[src/rtl/mem_wb_stage.sv]
// MEM/WB pipeline stage: issues one data-memory access per instruction, stalls upstream
// until the memory answers or a timeout expires, then registers the writeback payload.
module mem_wb_stage #(
    parameter int TIMEOUT = 64
) (
    input  logic        clk,
    input  logic        rst_n,
    input  logic        in_valid,
    input  logic [15:0] in_incPC,
    input  logic [15:0] in_aluResult,
    input  logic [15:0] in_writeData,
    input  logic [15:0] in_inst7_0Ext,
    input  logic [15:0] in_aluControl,
    input  logic [2:0]  in_writeBackOp,
    input  logic [2:0]  in_writeReg,
    input  logic        in_memRead,
    input  logic        in_memWrite,
    input  logic        in_regWrite,
    input  logic        in_halt,
    output logic [15:0] mem_addr,
    output logic [15:0] mem_wdata,
    output logic        mem_rd,
    output logic        mem_wr,
    input  logic        mem_stall,
    input  logic        mem_done,
    input  logic [15:0] mem_rdata,
    input  logic        mem_err,
    output logic        stall_out,
    output logic        wb_valid,
    output logic        wb_regWrite,
    output logic        wb_halt,
    output logic        err,
    output logic [2:0]  wb_writeBackOp,
    output logic [2:0]  wb_writeReg,
    output logic [15:0] wb_incPC,
    output logic [15:0] wb_dReadData,
    output logic [15:0] wb_aluResult,
    output logic [15:0] wb_inst7_0Ext,
    output logic [15:0] wb_aluControl
);

    typedef enum logic {
        IDLE = 1'b0,
        WAIT = 1'b1
    } state_t;

    localparam logic [6:0] CNT_LAST = 7'(TIMEOUT - 1);

    state_t      state_q, state_d;
    logic [6:0]  cnt_q, cnt_d;

    logic        wb_valid_q, wb_valid_d;
    logic        wb_regWrite_q, wb_regWrite_d;
    logic        wb_halt_q, wb_halt_d;
    logic        err_q, err_d;
    logic [2:0]  wb_writeBackOp_q, wb_writeBackOp_d;
    logic [2:0]  wb_writeReg_q, wb_writeReg_d;
    logic [15:0] wb_incPC_q, wb_incPC_d;
    logic [15:0] wb_dReadData_q, wb_dReadData_d;
    logic [15:0] wb_aluResult_q, wb_aluResult_d;
    logic [15:0] wb_inst7_0Ext_q, wb_inst7_0Ext_d;
    logic [15:0] wb_aluControl_q, wb_aluControl_d;

    logic mem_op, illegal, issue, stall, load, kill_wr, err_set, take_rdata;

    assign mem_op  = in_valid & (in_memRead | in_memWrite);
    assign illegal = in_aluResult[0] | (in_memRead & in_memWrite);

    always_comb begin
        state_d    = state_q;
        cnt_d      = cnt_q;
        issue      = 1'b0;
        stall      = 1'b0;
        load       = 1'b0;
        kill_wr    = 1'b0;
        err_set    = 1'b0;
        take_rdata = 1'b0;
        case (state_q)
            IDLE: begin
                if (mem_op && !illegal) begin
                    stall = 1'b1;
                    if (!mem_stall) begin
                        issue   = 1'b1;
                        state_d = WAIT;
                        cnt_d   = 7'd0;
                    end
                end else begin
                    // Unaligned or contradictory accesses complete at once, flagged as errors
                    load    = 1'b1;
                    kill_wr = mem_op;
                    err_set = mem_op;
                end
            end
            WAIT: begin
                if (mem_done) begin
                    load       = 1'b1;
                    take_rdata = in_memRead;
                    err_set    = mem_err;
                    state_d    = IDLE;
                    cnt_d      = 7'd0;
                end else if (cnt_q == CNT_LAST) begin
                    load    = 1'b1;
                    kill_wr = 1'b1;
                    err_set = 1'b1;
                    state_d = IDLE;
                    cnt_d   = 7'd0;
                end else begin
                    stall = 1'b1;
                    cnt_d = cnt_q + 7'd1;
                end
            end
            default: begin
                state_d = IDLE;
                cnt_d   = 7'd0;
            end
        endcase
    end

    // Payload fields hold during a bubble; only the qualifying flags are forced low
    always_comb begin
        wb_valid_d       = 1'b0;
        wb_regWrite_d    = 1'b0;
        wb_halt_d        = 1'b0;
        err_d            = 1'b0;
        wb_writeBackOp_d = wb_writeBackOp_q;
        wb_writeReg_d    = wb_writeReg_q;
        wb_incPC_d       = wb_incPC_q;
        wb_dReadData_d   = wb_dReadData_q;
        wb_aluResult_d   = wb_aluResult_q;
        wb_inst7_0Ext_d  = wb_inst7_0Ext_q;
        wb_aluControl_d  = wb_aluControl_q;
        if (load) begin
            wb_valid_d       = in_valid;
            wb_regWrite_d    = in_regWrite & ~kill_wr;
            wb_halt_d        = in_halt;
            err_d            = err_set;
            wb_writeBackOp_d = in_writeBackOp;
            wb_writeReg_d    = in_writeReg;
            wb_incPC_d       = in_incPC;
            wb_dReadData_d   = take_rdata ? mem_rdata : 16'h0000;
            wb_aluResult_d   = in_aluResult;
            wb_inst7_0Ext_d  = in_inst7_0Ext;
            wb_aluControl_d  = in_aluControl;
        end
    end

    always_ff @(posedge clk) begin
        if (!rst_n) begin
            state_q          <= IDLE;
            cnt_q            <= 7'd0;
            wb_valid_q       <= 1'b0;
            wb_regWrite_q    <= 1'b0;
            wb_halt_q        <= 1'b0;
            err_q            <= 1'b0;
            wb_writeBackOp_q <= 3'd0;
            wb_writeReg_q    <= 3'd0;
            wb_incPC_q       <= 16'h0000;
            wb_dReadData_q   <= 16'h0000;
            wb_aluResult_q   <= 16'h0000;
            wb_inst7_0Ext_q  <= 16'h0000;
            wb_aluControl_q  <= 16'h0000;
        end else begin
            state_q          <= state_d;
            cnt_q            <= cnt_d;
            wb_valid_q       <= wb_valid_d;
            wb_regWrite_q    <= wb_regWrite_d;
            wb_halt_q        <= wb_halt_d;
            err_q            <= err_d;
            wb_writeBackOp_q <= wb_writeBackOp_d;
            wb_writeReg_q    <= wb_writeReg_d;
            wb_incPC_q       <= wb_incPC_d;
            wb_dReadData_q   <= wb_dReadData_d;
            wb_aluResult_q   <= wb_aluResult_d;
            wb_inst7_0Ext_q  <= wb_inst7_0Ext_d;
            wb_aluControl_q  <= wb_aluControl_d;
        end
    end

    assign mem_rd    = rst_n & issue & in_memRead;
    assign mem_wr    = rst_n & issue & in_memWrite;
    assign mem_addr  = (rst_n & issue) ? in_aluResult : 16'h0000;
    assign mem_wdata = (rst_n & issue) ? in_writeData : 16'h0000;
    assign stall_out = rst_n & stall;

    assign wb_valid       = wb_valid_q;
    assign wb_regWrite    = wb_regWrite_q;
    assign wb_halt        = wb_halt_q;
    assign err            = err_q;
    assign wb_writeBackOp = wb_writeBackOp_q;
    assign wb_writeReg    = wb_writeReg_q;
    assign wb_incPC       = wb_incPC_q;
    assign wb_dReadData   = wb_dReadData_q;
    assign wb_aluResult   = wb_aluResult_q;
    assign wb_inst7_0Ext  = wb_inst7_0Ext_q;
    assign wb_aluControl  = wb_aluControl_q;

endmodule
[config.mk]
export PLATFORM = ihp-sg13g2
export DESIGN_NAME = mem_wb_stage
export DESIGN_NICKNAME = d
export VERILOG_FILES = /design/src/rtl/mem_wb_stage.sv
export SDC_FILE = /design/constraint.sdc
export NUM_CORES = 1
export LEC_CHECK = 0
export ABC_CLOCK_PERIOD_IN_PS = 1000
export CORE_MARGIN = 17
export CORE_UTILIZATION = 30
export DETAILED_ROUTE_END_ITERATION = 7
export DONT_BUFFER_PORTS = 1
export GPL_TIMING_DRIVEN = 0
export MAX_ROUTING_LAYER = Metal4
export PLACE_DENSITY = 0.46
export SKIP_LAST_GASP = 1
export SYNTH_ARGS = -nofsm -noshare
export SYNTH_HDL_FRONTEND = slang
export SYNTH_SLANG_ARGS = --single-unit
[constraint.sdc]
create_clock -name clk -period 1 [get_ports clk]
set_input_delay 0.15 -clock clk [delete_from_list [all_inputs] [get_ports clk]]
set_output_delay 0.15 -clock clk [all_outputs]
set_load 0.05 [all_outputs]
[ihp-sg13g2_excerpts/config.mk]
# From ihp-sg13g2/config.mk (excerpt)
# The design's config.mk overrides what is set with ?=.
export DONT_USE_CELLS += \
sg13g2_lgcp_1 \
sg13g2_sighold \
sg13g2_slgcp_1 \
sg13g2_dfrbp_2
export CORE_MARGIN ?= 17.5
export PLACE_DENSITY ?= 0.65
export MIN_ROUTING_LAYER    ?= Metal2
export MAX_ROUTING_LAYER    ?= Metal5
[ihp-sg13g2_excerpts/tech.lef]
# From ihp-sg13g2/lef/sg13g2_tech.lef (excerpt)
LAYER Metal1
  TYPE ROUTING ;
  DIRECTION HORIZONTAL ;
  PITCH 0.42 ;
  WIDTH 0.16 ;
END Metal1
LAYER Metal2
  TYPE ROUTING ;
  DIRECTION VERTICAL ;
  PITCH 0.48 ;
  WIDTH 0.20 ;
END Metal2
LAYER Metal3
  TYPE ROUTING ;
  DIRECTION HORIZONTAL ;
  PITCH 0.42 ;
  WIDTH 0.20 ;
END Metal3
LAYER Metal4
  TYPE ROUTING ;
  DIRECTION VERTICAL ;
  PITCH 0.48 ;
  WIDTH 0.20 ;
END Metal4
LAYER Metal5
  TYPE ROUTING ;
  DIRECTION HORIZONTAL ;
  PITCH 0.42 ;
  WIDTH 0.20 ;
END Metal5
# From ihp-sg13g2/lef/sg13g2_stdcell.lef (excerpt)
SITE CoreSite
  CLASS CORE ;
  SIZE 0.48 BY 3.78 ;
END CoreSite
[ihp-sg13g2_excerpts/setRC.tcl]
# From ihp-sg13g2/setRC.tcl (excerpt)
# kohm/um and pF/um, for estimates until the routed wires are extracted.
set_layer_rc -layer Metal2 -resistance 2.53519E-03 -capacitance 1.69121E-04
set_layer_rc -layer Metal3 -resistance 1.54329E-03 -capacitance 1.82832E-04
set_layer_rc -layer Metal4 -resistance 6.31424E-04 -capacitance 1.66454E-04
set_layer_rc -layer Metal5 -resistance 6.84051E-04 -capacitance 8.57431E-05
set_wire_rc -signal -resistance 2.07259E-03 -capacitance 1.73072E-04
set_wire_rc -clock -resistance 2.48603E-03 -capacitance 1.44812E-04
[ihp-sg13g2_excerpts/cells.lib]
/* An excerpt, not the whole library; the values are those that the flow read. Cells: for some kinds
   of gate, the type with the most instances after synthesis of run 1. Some cells of the worst setup
   path after layout of run 1 are included. Some of that path's arcs have their delay table, with
   only the index points near the path's slews and loads. Everything else is left out. */
/* ihp-sg13g2/lib/sg13g2_stdcell_typ_1p20V_25C.lib */
library (sg13g2_stdcell_typ_1p20V_25C) {
  delay_model : table_lookup;
  capacitive_load_unit (1,pf);
  leakage_power_unit : "1pW";
  time_unit : "1ns";
  voltage_unit : "1V";
  input_threshold_pct_fall : 50;
  input_threshold_pct_rise : 50;
  nom_temperature : 25;
  nom_voltage : 1.2;
  output_threshold_pct_fall : 50;
  output_threshold_pct_rise : 50;
  slew_lower_threshold_pct_fall : 20;
  slew_lower_threshold_pct_rise : 20;
  slew_upper_threshold_pct_fall : 80;
  slew_upper_threshold_pct_rise : 80;
  operating_conditions (sg13g2_stdcell_typ_1p20V_25C) {
    process : 1;
    temperature : 25;
    voltage : 1.2;
  }
  lu_table_template (TIMING_DELAY_7x7ds1) {
    variable_1 : input_net_transition;
    variable_2 : total_output_net_capacitance;
  }
  cell (sg13g2_a21oi_2) {
    area : 14.5152;
    pin (Y) {
      direction : "output";
      function : "!((A1*A2)+B1)";
      max_capacitance : 0.6;
      timing () {
        related_pin : "A1";
        timing_sense : negative_unate;
        timing_type : combinational;
        cell_rise (TIMING_DELAY_7x7ds1) {
          index_1 ("0.0186, 0.0966, 0.174");
          index_2 ("0.001, 0.0468, 0.078");
          values ( \
            "0.0426892, 0.17852, 0.269002", \
            "0.0672979, 0.210893, 0.301835", \
            "0.0802396, 0.238021, 0.330107" \
          );
        }
      }
    }
    pin (A1) {
      direction : "input";
      capacitance : 0.00581304;
      rise_capacitance : 0.00575811;
      fall_capacitance : 0.00586796;
    }
    pin (A2) {
      direction : "input";
      capacitance : 0.00608028;
      rise_capacitance : 0.00617136;
      fall_capacitance : 0.0059892;
    }
    pin (B1) {
      direction : "input";
      capacitance : 0.00564011;
      rise_capacitance : 0.00578165;
      fall_capacitance : 0.00549856;
    }
  }
  cell (sg13g2_and2_1) {
    area : 9.072;
    cell_leakage_power : 137.61;
    pin (X) {
      direction : "output";
      function : "(A*B)";
      max_capacitance : 0.3;
    }
    pin (A) {
      direction : "input";
      capacitance : 0.00254256;
      rise_capacitance : 0.00254437;
      fall_capacitance : 0.00254074;
    }
    pin (B) {
      direction : "input";
      capacitance : 0.00253612;
      rise_capacitance : 0.0025895;
      fall_capacitance : 0.00248274;
    }
  }
  cell (sg13g2_buf_16) {
    area : 45.36;
    pin (X) {
      direction : "output";
      function : "A";
      max_capacitance : 4.8;
      timing () {
        related_pin : "A";
        timing_sense : positive_unate;
        timing_type : combinational;
        cell_rise (TIMING_DELAY_7x7ds1) {
          index_1 ("0.0186, 0.0966, 0.174");
          index_2 ("0.001, 0.3744");
          values ( \
            "0.0559696, 0.129942", \
            "0.09361, 0.168776", \
            "0.118026, 0.195208" \
          );
        }
      }
    }
    pin (A) {
      direction : "input";
      capacitance : 0.0170499;
      rise_capacitance : 0.0173358;
      fall_capacitance : 0.016764;
    }
  }
  cell (sg13g2_buf_2) {
    area : 9.072;
    pin (X) {
      direction : "output";
      function : "A";
      max_capacitance : 0.6;
      timing () {
        related_pin : "A";
        timing_sense : positive_unate;
        timing_type : combinational;
        cell_fall (TIMING_DELAY_7x7ds1) {
          index_1 ("0.0186, 0.0966, 0.174");
          index_2 ("0.001, 0.0468");
          values ( \
            "0.0610477, 0.122568", \
            "0.0973287, 0.160149", \
            "0.121182, 0.185907" \
          );
        }
      }
    }
    pin (A) {
      direction : "input";
      capacitance : 0.00261926;
      rise_capacitance : 0.002663;
      fall_capacitance : 0.00257552;
    }
  }
  cell (sg13g2_dfrbpq_1) {
    area : 48.9888;
    cell_leakage_power : 510.516;
    pin (Q) {
      direction : "output";
      function : "IQ";
      max_capacitance : 0.3;
    }
    pin (CLK) {
      direction : "input";
      capacitance : 0.00276968;
      rise_capacitance : 0.00296935;
      fall_capacitance : 0.00253673;
    }
    pin (D) {
      direction : "input";
      capacitance : 0.00141962;
      rise_capacitance : 0.00140953;
      fall_capacitance : 0.00142972;
    }
    pin (RESET_B) {
      direction : "input";
      capacitance : 0.00508666;
      rise_capacitance : 0.00509659;
      fall_capacitance : 0.00507838;
    }
    ff (IQ,IQN) {
      clear : "RESET_B'";
      clocked_on : "CLK";
      next_state : "D";
    }
  }
  cell (sg13g2_dfrbpq_2) {
    area : 50.8032;
    pin (Q) {
      direction : "output";
      function : "IQ";
      max_capacitance : 0.6;
      timing () {
        related_pin : "CLK";
        timing_sense : non_unate;
        timing_type : rising_edge;
        cell_rise (TIMING_DELAY_7x7ds1) {
          index_1 ("0.0186, 0.0966");
          index_2 ("0.001, 0.0468");
          values ( \
            "0.167479, 0.239245", \
            "0.205028, 0.276785" \
          );
        }
      }
    }
    pin (CLK) {
      direction : "input";
      capacitance : 0.00277906;
      rise_capacitance : 0.00297907;
      fall_capacitance : 0.00254571;
    }
    pin (D) {
      direction : "input";
      capacitance : 0.00142328;
      rise_capacitance : 0.00141333;
      fall_capacitance : 0.00143324;
    }
    pin (RESET_B) {
      direction : "input";
      capacitance : 0.00513072;
      rise_capacitance : 0.00514108;
      fall_capacitance : 0.00512209;
    }
    ff (IQ,IQN) {
      clear : "RESET_B'";
      clocked_on : "CLK";
      next_state : "D";
    }
  }
  cell (sg13g2_mux2_1) {
    area : 18.144;
    cell_leakage_power : 246.339;
    pin (X) {
      direction : "output";
      function : "(!S*A0)+(S*A1)";
      max_capacitance : 0.3;
    }
    pin (A0) {
      direction : "input";
      capacitance : 0.00278055;
      rise_capacitance : 0.00282301;
      fall_capacitance : 0.00273808;
    }
    pin (A1) {
      direction : "input";
      capacitance : 0.00288461;
      rise_capacitance : 0.0029269;
      fall_capacitance : 0.00284232;
    }
    pin (S) {
      direction : "input";
      capacitance : 0.00505031;
      rise_capacitance : 0.00509659;
      fall_capacitance : 0.00500403;
    }
  }
  cell (sg13g2_nand3_1) {
    area : 9.072;
    pin (Y) {
      direction : "output";
      function : "!(A*B*C)";
      max_capacitance : 0.3;
      timing () {
        related_pin : "B";
        timing_sense : negative_unate;
        timing_type : combinational;
        cell_fall (TIMING_DELAY_7x7ds1) {
          index_1 ("0.0186, 0.0966");
          index_2 ("0.001, 0.0234, 0.039");
          values ( \
            "0.0533148, 0.188643, 0.281644", \
            "0.0793009, 0.223065, 0.316535" \
          );
        }
      }
    }
    pin (A) {
      direction : "input";
      capacitance : 0.00287977;
      rise_capacitance : 0.00291574;
      fall_capacitance : 0.0028438;
    }
    pin (B) {
      direction : "input";
      capacitance : 0.00300949;
      rise_capacitance : 0.00311491;
      fall_capacitance : 0.00290407;
    }
    pin (C) {
      direction : "input";
      capacitance : 0.00297917;
      rise_capacitance : 0.00310025;
      fall_capacitance : 0.00285809;
    }
  }
  cell (sg13g2_nor2_2) {
    area : 10.8864;
    pin (Y) {
      direction : "output";
      function : "!(A+B)";
      max_capacitance : 0.3;
      timing () {
        related_pin : "A";
        timing_sense : negative_unate;
        timing_type : combinational;
        cell_fall (TIMING_DELAY_7x7ds1) {
          index_1 ("0.0186, 0.0966, 0.174");
          index_2 ("0.0234, 0.039, 0.0648, 0.108");
          values ( \
            "0.0508169, 0.0683908, 0.097183, 0.145152", \
            "0.091966, 0.11369, 0.145627, 0.195128", \
            "0.119788, 0.147083, 0.184969, 0.24015" \
          );
        }
      }
    }
    pin (A) {
      direction : "input";
      capacitance : 0.00580332;
      rise_capacitance : 0.0057576;
      fall_capacitance : 0.00584904;
    }
    pin (B) {
      direction : "input";
      capacitance : 0.00560432;
      rise_capacitance : 0.00575112;
      fall_capacitance : 0.00545751;
    }
  }
  cell (sg13g2_or3_1) {
    area : 12.7008;
    pin (X) {
      direction : "output";
      function : "(A+B+C)";
      max_capacitance : 0.3;
      timing () {
        related_pin : "C";
        timing_sense : positive_unate;
        timing_type : combinational;
        cell_fall (TIMING_DELAY_7x7ds1) {
          index_1 ("0.0186, 0.0966, 0.174");
          index_2 ("0.001, 0.0234, 0.039");
          values ( \
            "0.11264, 0.18736, 0.225768", \
            "0.141305, 0.216676, 0.254781", \
            "0.164365, 0.241043, 0.27962" \
          );
        }
      }
    }
    pin (A) {
      direction : "input";
      capacitance : 0.00259423;
      rise_capacitance : 0.00260481;
      fall_capacitance : 0.00258366;
    }
    pin (B) {
      direction : "input";
      capacitance : 0.00252763;
      rise_capacitance : 0.00256438;
      fall_capacitance : 0.00249088;
    }
    pin (C) {
      direction : "input";
      capacitance : 0.00240308;
      rise_capacitance : 0.00249939;
      fall_capacitance : 0.00230678;
    }
  }
}
# --- The excerpt's cells in the synthesized netlist of run 1 ---
synth_cells_by_type:
  columns: ["lib_cell", "count", "area_um2"]
  rows:
  - ["and2_1", 175, 1587.6]
  - ["dfrbpq_1", 98, 4800.9]
  - ["mux2_1", 69, 1251.9]
  - ["buf_2", 3, 27.2]
  - ["nand3_1", 2, 18.1]
  - ["buf_16", 1, 45.4]
  - ["a21oi_2", 1, 14.5]
  - ["or3_1", 1, 12.7]
  - ["types not in the excerpt (22)", 139, 1355.4]
  - ["total", 489, 9113.7]

# --- Slew, load and delay along the final worst setup path of run 1 ---
# With extracted wires. A load is pins plus wire; the timer also models wire resistance, so a delay can differ from the table's value at that load.
layout_launch:
  path_kind: "register to output"
  launch_clock_arrival_ns: 0.2983
layout_path_arcs:
  columns: ["lib_cell", "pins", "edges", "input_wire_delay_ns", "in_slew_ns", "load_pF", "arc_delay_ns"]
  rows:
  - ["dfrbpq_2", "CLK -> Q", "rise -> rise", 0.0000, 0.0305, 0.0112, 0.1891]
  - ["nand3_1", "B -> Y", "rise -> fall", 0.0002, 0.0367, 0.0104, 0.1170]
  - ["buf_2", "A -> X", "fall -> fall", 0.0002, 0.1067, 0.0122, 0.1158]
  - ["or3_1", "C -> X", "fall -> fall", 0.0002, 0.0335, 0.0062, 0.1356]
  - ["a21oi_2", "A1 -> Y", "fall -> rise", 0.0000, 0.0433, 0.0110, 0.0807]
  - ["buf_8", "A -> X", "rise -> rise", 0.0001, 0.0731, 0.0294, 0.0933]
  - ["buf_16", "A -> X", "rise -> rise", 0.0006, 0.0297, 0.0216, 0.0654]
  - ["buf_16", "A -> X", "rise -> rise", 0.0002, 0.0198, 0.0251, 0.0613]
  - ["buf_16", "A -> X", "rise -> rise", 0.0004, 0.0202, 0.0099, 0.0585]
  - ["nor2_2", "A -> Y", "rise -> fall", 0.0001, 0.0166, 0.0557, 0.0852]
layout_path_end:
  arrival_time_ns: 1.3030
  t_required_ns: 0.8500
  path_slack_ns: -0.4530

==> results of run 1 <==
-- repair_timing --
item	in CTS	in global routing
gates resized for setup	54	54
endpoints found under the hold margin	20	0
setup buffers	33	23
hold buffers	20	0
setup endpoints to repair	130	131
pin swaps	10	18
-- path summary, 6_finish.rpt --
kind,end,cells past startpoint
worst max-delay path,stall_out,9
worst min-delay path,wb_aluResult[0],3
worst max register to register,wb_aluControl[9],11
worst min register to register,cnt_q[6],2
-- flip-flops by register name, summed over array words and instances, names as in the netlist --
name	cells
wb_aluControl	16
wb_aluResult	16
wb_dReadData	16
wb_incPC	16
wb_inst7_0Ext	16
cnt_q	7
wb_writeBackOp	3
wb_writeReg	3
err	1
state_q	1
wb_halt	1
wb_regWrite	1
wb_valid	1
-- cell usage after synthesis (all sizes together) --
cell | n | area (um2)
inv | 3 | 16.3
nor2b | 1 | 12.7
o21ai | 25 | 227
and4 | 1 | 14.5
and2 | 175 | 1590
nor4 | 5 | 65.3
mux2 | 69 | 1250
or3 | 1 | 12.7
dfrbpq | 98 | 4800
a21o | 2 | 25.4
tiehi | 1 | 7.26
a221oi | 2 | 29.0
or2 | 1 | 10.9
nand2b | 2 | 18.1
tielo | 1 | 7.26
and3 | 3 | 38.1
buf | 39 | 510
nand3 | 2 | 18.1
nor3 | 3 | 27.2
a21oi | 9 | 87.1
nor2 | 4 | 29.0
nand2 | 40 | 290
nand3b | 1 | 12.7
xnor2 | 1 | 14.5
-- worst max-delay path: stages, from the launching register on --
cell	delay, ns
dfrbpq_2	0.19
nand3_1	0.12
buf_2	0.12
or3_1	0.14
a21oi_2	0.08
buf_8	0.09
buf_16	0.07
buf_16	0.06
buf_16	0.06
nor2_2	0.09
-- power groups by stage --
stage                     clock [W]  sequential [W]  combinational (W)
final                       0.00369         0.00598           0.000880
after detailed placement          0         0.00604           0.000653
after global routing        0.00395         0.00600           0.000951
after floorplan                   0         0.00597           0.000526
after global placement            0         0.00603           0.000611
after CTS                   0.00381         0.00599           0.000812
-- layer usage --
| metal | wire [um] | share of wire (%) | global-route usage [%] |
|---|---|---|---|
| Metal2 | 12300 | 52 | 17.2 |
| Metal3 | 10900 | 46 | 11.8 |
| Metal4 | 421 | 1.8 | 0.102 |
| Metal5 | 0 | 0 | - |
-- layout make-up --
| class | count | area [um2] | share of cell area [%] |
|---|---|---|---|
| plain buffers | 36 | 639 | 5.12 |
| flip-flops and latches | 98 | 4810 | 38.6 |
| clock buffers | 17 | 749 | 6.01 |
| inverters | 3 | 16.3 | 0.131 |
| tie cells | 99 | 719 | 5.76 |
| repair buffers | 98 | 1600 | 12.9 |
| clock inverters | 14 | 76.2 | 0.611 |
| multi-input cells | 347 | 3860 | 30.9 |
-- logic make-up after synthesis --
| family | Yosys count | synth area share, % |
|---|---|---|
| AO/OA/AOI/OAI | 38 | 4.04 |
| XOR/XNOR | 1 | 0.159 |
| buffers and inverters | 42 | 5.77 |
| flip-flops | 98 | 52.7 |
| multiplexers | 69 | 13.7 |
| other | 2 | 0.159 |
| AND/OR/NAND/NOR | 239 | 23.5 |
-- metrics by stage --
stage                     TNS [ns]  std cells  hold slack [ns]  total power [W]
after global routing        -55.25        712          0.00914           0.0109
after CTS                   -45.93        699          0.00131           0.0106
final                       -45.29        712           0.0385           0.0106
after detailed placement    -57.57        616            0.247          0.00669
after global placement      -20.55        586            0.248          0.00665
after floorplan              -3.05        586            0.246          0.00649
==> impl_results.md, run 1 <==
- Detail Route Antenna Nets: 0
- # IOs: roughly 240
- Area Growth Syn to Fin: 36.8%
- Peak VDD IR: approximately 0.011 V
- Most frequent cells in the layout: 142 x and2_1, 98 x tiehi, 93 x dfrbpq_1, 69 x mux2_1, 66 x buf_1
- CTS tree: built
- Clock sink count: 98
- Failing checks: fanout limit, setup timing
- Sw frac: about a fifth
- Slew Viols, Final: 0
- Clock Path Buffers: 2
- Commonest non-fill, non-tap cell in the layout: and2_1
- Yosys reg bits: 98
- Launch point of the worst hold path: in_aluResult[0]
- Fraction of layout cells with a size suffix above 1: 15.6%
- RSZ-0062 raised after global routing: yes
- Routed via count: 3863
- Initial antenna violation count: 0
- Post-route minimum period: 1.45 ns
- Status: finished with violations
- GRT Residual Overflow: 0
- Flop pwr share: a little under three fifths
- Rel. slew slack: 89.3%
- Floorplan row count: 45
- Pre-CTS setup slack: -0.806 ns
- FILL cells: 1773
- FF-to-FF setup slack: -0.44 ns
- Pleak: 1170 nW
- GRT Util Overall: under 10%
- Tcrit/Tclk final: 145%
- Routed vias/inst: 5.43
- P per Cell Area: 846 mW/mm2
- Clock slew at reported path FFs: 0.03 ns
- Drt drc: 0
- Clock root buffer: buf_8
- Fmax: 688 MHz
- Syn_area_per_cell: 18.6 um2
- Largest net degree at the start of global routing: 17
- Min-delay worst type: input pin to flip-flop
- Worst EP required: 0.85 ns
- First-pass GRT wire length: 33.4 mm
- Initial DRC count: 153
- DP HPWL: 18.4 mm
- CP Max Fanout: 3
- Dpl cell area: 0.0101 mm2
- Max Cap Viol: 0
- Final hold vios: 0
- Antenna cell count: 0
- Synth Warn #: 1
- Core Area: 0.0296 mm2
- CTS H-tree depth: 4
- Internal power: 0.00850 W
- Cts bufs inserted: 17
- Total Wirelength: 23.6 mm
- CP Data Arrival Time: 1.30 ns
- Final core utilization: 42.2%
- Vias in the first global route: slightly above 4000
- Crit Path Category: flip-flop to primary output
- Synth Instances: 489
- Yosys cell types: 30
- TritonRoute pass-1 iters: 4
- Final std cell area, no fill: about 0.012 mm2
- Setup WS post-layout: -0.453 ns
- NumNets Final: 812
- P_sw: 0.00205 W
- Crit path from: cnt_q[1]
- CP startpoint kind: flip-flop
- Reg2Reg Launch Point: cnt_q[1]
- Routed len/inst: 33.2 um
- Clock share of power: 35.0%
- Post-Syn Area: 0.00911 mm2
- Die area: 0.0434 mm2
- Combinational fraction of design power: 8.3%
- GP Congestion: 0.822
- Crit path capture type: primary output
- Well tap count: 0
- Setup-failing EPs final: roughly 130
- Clk Latency, worst-skew pair: 0.30 ns
- Post-synthesis sequential area ratio: 52.7%
- Port-buffer cells: 0
- Die Height: 208 um
- Starting Density: 30.8%
- Max-fanout violation count: 1
- Least-Margin Pin Slew: 0.268 ns
- Chip width: 208 um
- Setup Skew: 0.00452 ns
Note: power is estimated with default switching activity, not from simulation.
==> run 2, diff against run 1 <==
--- a/config.mk
+++ b/config.mk
@@ -6,13 +6,13 @@
 export NUM_CORES = 1
 export LEC_CHECK = 0
 export ABC_CLOCK_PERIOD_IN_PS = 1000
-export CORE_MARGIN = 17
+export CORE_MARGIN = 20
 export CORE_UTILIZATION = 30
 export DETAILED_ROUTE_END_ITERATION = 7
 export DONT_BUFFER_PORTS = 1
 export GPL_TIMING_DRIVEN = 0
 export MAX_ROUTING_LAYER = Metal4
-export PLACE_DENSITY = 0.46
+export PLACE_DENSITY = 0.45
 export SKIP_LAST_GASP = 1
 export SYNTH_ARGS = -nofsm -noshare
 export SYNTH_HDL_FRONTEND = slang
==> impl_results.md, run 2 (synthesis gave the netlist of run 1 again) <==
- FILL cells: 1770
- Crit-path slowest cell: dfrbpq_2
- Setup-failing EPs final: ~130
- Crit path max-delay family: buffers and inverters
- Clock sink count: 98
- Final hold vios: 0
- Pleak: 1160 nW
- Reg2Reg Launch Point: cnt_q[0]
- Critical Path, Cell by Cell: nand3_1 > buf_8 > or3_1 > a21oi_2 > buf_8 > buf_1 > buf_8 > buf_8 > buf_16 > buf_8 > buf_8 > mux2_1
- CP startpoint kind: flip-flop
- Critical Path Most Common Cell: buf_8
- Die area: around 0.046 mm2
- Max-fanout violation count: 1
- Routed vias/inst: roughly 5.3
- Chip width: 214 um
- Most frequent cells in the layout: 142 x and2_1, 98 x tiehi, 94 x dfrbpq_1, 69 x mux2_1, 62 x buf_1
- Status: finished with violations
- Metal4 routed WL: 276 um
- GP Congestion: 0.841
- Commonest non-fill, non-tap cell in the layout: and2_1
- Area of the multi-input gates: 0.00385 mm2
- Reg2Reg Depth: 12
- WHS: 0.0365 ns
- P per Cell Area: 837 mW/mm2
- Clock root buffer: buf_8
- Buffer and inverter count on the worst path: 8
- Crit path capture type: flip-flop
- Crit Path Category: flip-flop to flip-flop
- Clock Path Buffers: 2
- Slew Viols, Final: 0
- Initial DRC count: between 100 and 150
- DP HPWL: between 15 and 20 mm
- Routed via count: 3828
- RR Endpoint: wb_incPC[11]
- Core Area: 0.0296 mm2
- Clock slew at reported path FFs: 0.03 ns
- Clk Latency, worst-skew pair: 0.31 ns
- Initial antenna violation count: 0
- Largest net degree at the start of global routing: 17
- Crit path from: cnt_q[0]
- RSZ-0062 raised after global routing: yes
- CP Data Arrival Time: 1.67 ns
- Post-route minimum period: 1.49 ns
- GRT Util Overall: 9.47%
- TritonRoute pass-1 iters: 4
- Min-delay worst type: input pin to flip-flop
- Max Cap Viol: 0
- Top Layer Used: Metal4
- Rel. slew slack: between 80% and 90%
- Area Growth Syn to Fin: 38.3%
- Port-buffer cells: 0
- DRT Metal2 WL: 12.2 mm
- CTS H-tree depth: 4
- FF-to-FF setup slack: -0.49 ns
- Setup WS post-layout: -0.486 ns
- Setup TNS: -48.20 ns
- Sequential Area: 0.00481 mm2
- Antenna cell count: 0
- GRT Residual Overflow: 0
- Starting Density: 30.8%
- Fraction of layout cells with a size suffix above 1: 15.0%
- Worst path max stage delay: 0.18 ns
- Fmax: 673 MHz
- Critical path depth: 12
- Floorplan row count: 45
- Failing checks: fanout limit, setup timing
- Metal3 WL: 11.2 mm
- Peak VDD IR: 0.00732 V
- Drt drc: 0
- First-pass GRT wire length: 33.4 mm
- Die Height: 214 um
- # IOs: about 240
- Worst EP required: between 1 and 1.5 ns
- Cts bufs inserted: 17
- CTS tree: built
- CP endpoint: wb_incPC[11]
- Well tap count: 0
- Setup Skew: 0.00836 ns
- Vias in the first global route: 4096
- Detail Route Antenna Nets: 0
- Least-Margin Pin Slew: about 0.28 ns
- Routed len/inst: 32.8 um
- CP Max Fanout: 8
- Tcrit/Tclk final: 149%
- Total Wirelength: 23.7 mm
- NumNets Final: between 800 and 900
run 2: how the worst min path moves through the flow:
stage	start	endpoint	slack, ns	depth (start not counted)
after CTS	in_writeBackOp[2]	wb_writeBackOp[2]	0.01	2
after detailed placement	in_halt	wb_halt	0.25	1
after floorplan	in_halt	wb_halt	0.25	1
after global routing	in_aluResult[15]	wb_aluResult[15]	0.002	2
after global placement	in_halt	wb_halt	0.25	1
final	in_aluResult[0]	wb_aluResult[0]	0.04	3
run 2: tightest hold or removal path, cell delays in order:
cell and delay [ns]:
and2_1 0.06, o21ai_1 0.05, o21ai_1 0.04
run 2: metrics by stage:
| step | setup slack [ns] | instance area [um2] | cells | util [%] | power (W) |
|---|---|---|---|---|---|
| after floorplan | -0.0621 | 9900 | 586 | - | 0.00649 |
| after global placement | -0.199 | 9900 | 586 | 33.5 | 0.00665 |
| after detailed placement | -0.847 | 10100 | 616 | 34.2 | 0.00669 |
| after CTS | -0.510 | 11900 | 694 | 40.4 | 0.0106 |
| after global routing | -0.592 | 12600 | 722 | 42.7 | 0.0109 |
| final | -0.486 | 12600 | 722 | 42.7 | 0.0106 |
run 2: timing repair:
item,4_1_cts,5_1_grt
endpoints found under the hold margin,18,17
setup endpoints to repair,125,130
setup buffers,30,15
pin swaps,12,13
hold buffers,18,17
resized for setup,58,41
run 2: area by class of cell:
| type | instances | area share (%) |
|---|---|---|
| Buffer | 36 | 4.48 |
| Timing Repair Buffer | 108 | 14.5 |
| Sequential cell | 98 | 38.1 |
| Inverter | 3 | 0.130 |
| Clock inverter | 14 | 0.604 |
| Multi-Input combinational cell | 347 | 30.5 |
| Tie cell | 99 | 5.70 |
| Clock buffer | 17 | 5.94 |
run 2: layer usage:
layer,track usage [%],vias up
Metal3,11.5,36
Metal2,16.4,1763
Metal5,-,-
Metal1,-,2029
Metal4,0,0
run 2: report_power, final:
group          internal (W)  total (W)  switching [W]
combinational      0.000566   0.000923       0.000357
sequential          0.00554    0.00598       0.000437
clock               0.00244    0.00366        0.00122
total               0.00854     0.0106        0.00201
==> run 3, diff against run 2 <==
--- a/config.mk
+++ b/config.mk
@@ -6,6 +6,7 @@
 export NUM_CORES = 1
 export LEC_CHECK = 0
 export ABC_CLOCK_PERIOD_IN_PS = 1000
+export CORE_ASPECT_RATIO = 1.5
 export CORE_MARGIN = 20
 export CORE_UTILIZATION = 30
 export DETAILED_ROUTE_END_ITERATION = 7
@@ -13,6 +14,7 @@
 export GPL_TIMING_DRIVEN = 0
 export MAX_ROUTING_LAYER = Metal4
 export PLACE_DENSITY = 0.45
+export SKIP_CTS_REPAIR_TIMING = 1
 export SKIP_LAST_GASP = 1
 export SYNTH_ARGS = -nofsm -noshare
 export SYNTH_HDL_FRONTEND = slang
==> impl_results.md, run 3 (synthesis gave the netlist of run 1 again) <==
- Port-buffer cells: 0
- Reg2Reg Depth: 11
- DP HPWL: 19.3 mm
- Hold Path Depth: 2
- Largest net degree at the start of global routing: 17
- Clock sink count: 98
- Routed via count: 3716
- Internal power: ~0.0085 W
- # IOs: 237
- Most frequent cells in the layout: 142 x and2_1, 98 x tiehi, 92 x dfrbpq_1, 69 x mux2_1, 57 x buf_1
- Pleak: 1180 nW
- Cts bufs inserted: 17
- Max-fanout violation count: 1
- Clk Latency, worst-skew pair: around 0.3 ns
- Placed instance count: 617
- Area Growth Syn to Fin: 33.4%
- NumNets Final: around 800
- Floorplan row count: 55
- Die Height: roughly 250 um
- Worst EP required: 0.85 ns
- Detail Route Antenna Nets: 0
- Peak VDD IR: between 0.01 and 0.015 V
- Least-Margin Pin Slew: 0.277 ns
- Tcrit/Tclk final: 148%
- Flop pwr share: between 50% and 60%
- RR Endpoint: wb_aluResult[13]
- Antenna cell count: 0
- Well tap count: 0
- Status: finished with violations
- Drt drc: 0
- Post-route minimum period: approximately 1.5 ns
- Setup WS post-layout: -0.480 ns
- Launch point of the worst hold path: in_valid
- Crit Path Category: flip-flop to primary output
- CP Data Arrival Time: between 1 and 1.5 ns
- Failing checks: fanout limit, setup timing
- Sw frac: 19.4%
- Setup-failing EPs final: 125
- DRT Metal2 WL: 12.4 mm
- Routed len/inst: ~34 um
- Combinational fraction of design power: approximately 8.1%
- Final hold vios: 0
- CTS H-tree depth: 4
- Metal3 WL: 11.1 mm
- First-pass GRT wire length: between 30 and 40 mm
- Clock slew at reported path FFs: 0.03 ns
- GP Congestion: 0.794
- Clock root buffer: buf_8
- Crit-path slowest cell: dfrbpq_2
- Pre-CTS setup slack: -0.809 ns
- RSZ-0062 raised after global routing: yes
- WHS: 0.0182 ns
- Starting Density: 30.9%
- Min-delay worst type: input pin to flip-flop
- Clock share of power: between 30% and 40%
- Clock Path Buffers: 2
- CP Max Fanout: 5
- Dpl cell area: 0.0101 mm2
- Vias in the first global route: about 4000
- Crit path capture type: primary output
- Routed vias/inst: 5.33
- FF-to-FF setup slack: -0.42 ns
- Critical Path Most Common Cell: buf_16
- Chip width: 182 um
- Final std cell area, no fill: 0.0122 mm2
- Min-Delay Endpoint: wb_valid
- Initial antenna violation count: 0
- Worst path max stage delay: around 0.20 ns
- TritonRoute pass-1 iters: 4
- Setup Skew: 0.00626 ns
- CTS tree: built
- Critical Path, Cell by Cell: nand3_1 > or3_1 > a21oi_2 > buf_8 > buf_16 > buf_16 > buf_16 > buf_16 > nor2_2
- Reg2Reg Launch Point: cnt_q[4]
- Fraction of layout cells with a size suffix above 1: 15.2%
- Commonest non-fill, non-tap cell in the layout: and2_1
- Slew Viols, Final: 0
- P per Cell Area: ~870 mW/mm2
- Die area: 0.0462 mm2
- Metal4 routed WL: roughly 140 um
- P_sw: about 0.0020 W
- Max Cap Viol: 0
- Rel. slew slack: 89.0%
- Initial DRC count: 137
- Layout Cells excl Fill: between 600 and 700
- Fmax: 676 MHz
- GRT Util Overall: a little under a tenth
- Total Wirelength: 23.6 mm
- Core Area: 0.0295 mm2
- CP startpoint kind: flip-flop
- GRT Residual Overflow: 0
[run 3: cell types whose count changed in the layout (fill, tap and decap cells not counted), sizes merged]
cell and change:
dlygate4sd3 -17, buf -8
[run 3: routing by layer]
metal	GRT usage, %	share of wire, %	vias up
Metal1	-	-	1985
Metal2	16.3	52	1695
Metal3	11.5	47	36
Metal4	0	0.61	0
Metal5	-	0	-
[run 3: worst max-delay path by stage]
stage,startpoint,to,slack (ns),cells after the start
3_5_place_dp,cnt_q[4],stall_out,-0.81,9
6_report,cnt_q[4],stall_out,-0.48,9
2_1_floorplan,cnt_q[0],stall_out,-0.06,8
5_1_grt,cnt_q[4],stall_out,-0.55,9
4_1_cts,cnt_q[4],stall_out,-1.14,9
3_3_place_gp,rst_n,wb_aluResult[6],-0.21,5
[run 3: critical path: cells and delay by family, from the launching register on]
kind | cells | cell delay, ns
AO/OA/AOI/OAI | 1 | 0.08
AND/OR/NAND/NOR | 3 | 0.42
flip-flops | 1 | 0.20
buffers and inverters | 5 | 0.34
[run 3: metrics by stage]
| step | utilization [%] | setup TNS (ns) | power, W |
|---|---|---|---|
| after floorplan | - | -3.05 | 0.00649 |
| after global placement | 33.5 | -18.53 | 0.00665 |
| after detailed placement | 34.3 | -51.39 | 0.00669 |
| after CTS | 37.1 | -52.39 | 0.0105 |
| after global routing | 41.1 | -39.54 | 0.0109 |
| final | 41.1 | -33.12 | 0.0105 |
[run 3: final cells by class]
| cell class | count | area (um2) |
|---|---|---|
| buffer | 39 | 639 |
| clock buffer | 17 | 749 |
| clock inverter | 14 | 76.2 |
| fill | 1792 | 17400 |
| inverter | 3 | 16.3 |
| multi-input combinational | 347 | 3840 |
| sequential | 98 | 4810 |
| tie | 99 | 719 |
| timing repair buffer | 80 | 1300 |
[run 3: power groups by stage]
stage               sequential, W  combinational (W)  clock (W)
floorplan                 0.00597           0.000526          0
global placement          0.00604           0.000611          0
detailed placement        0.00604           0.000651          0
CTS                       0.00599           0.000655    0.00381
global route              0.00600           0.000924    0.00393
finish                    0.00598           0.000848    0.00370
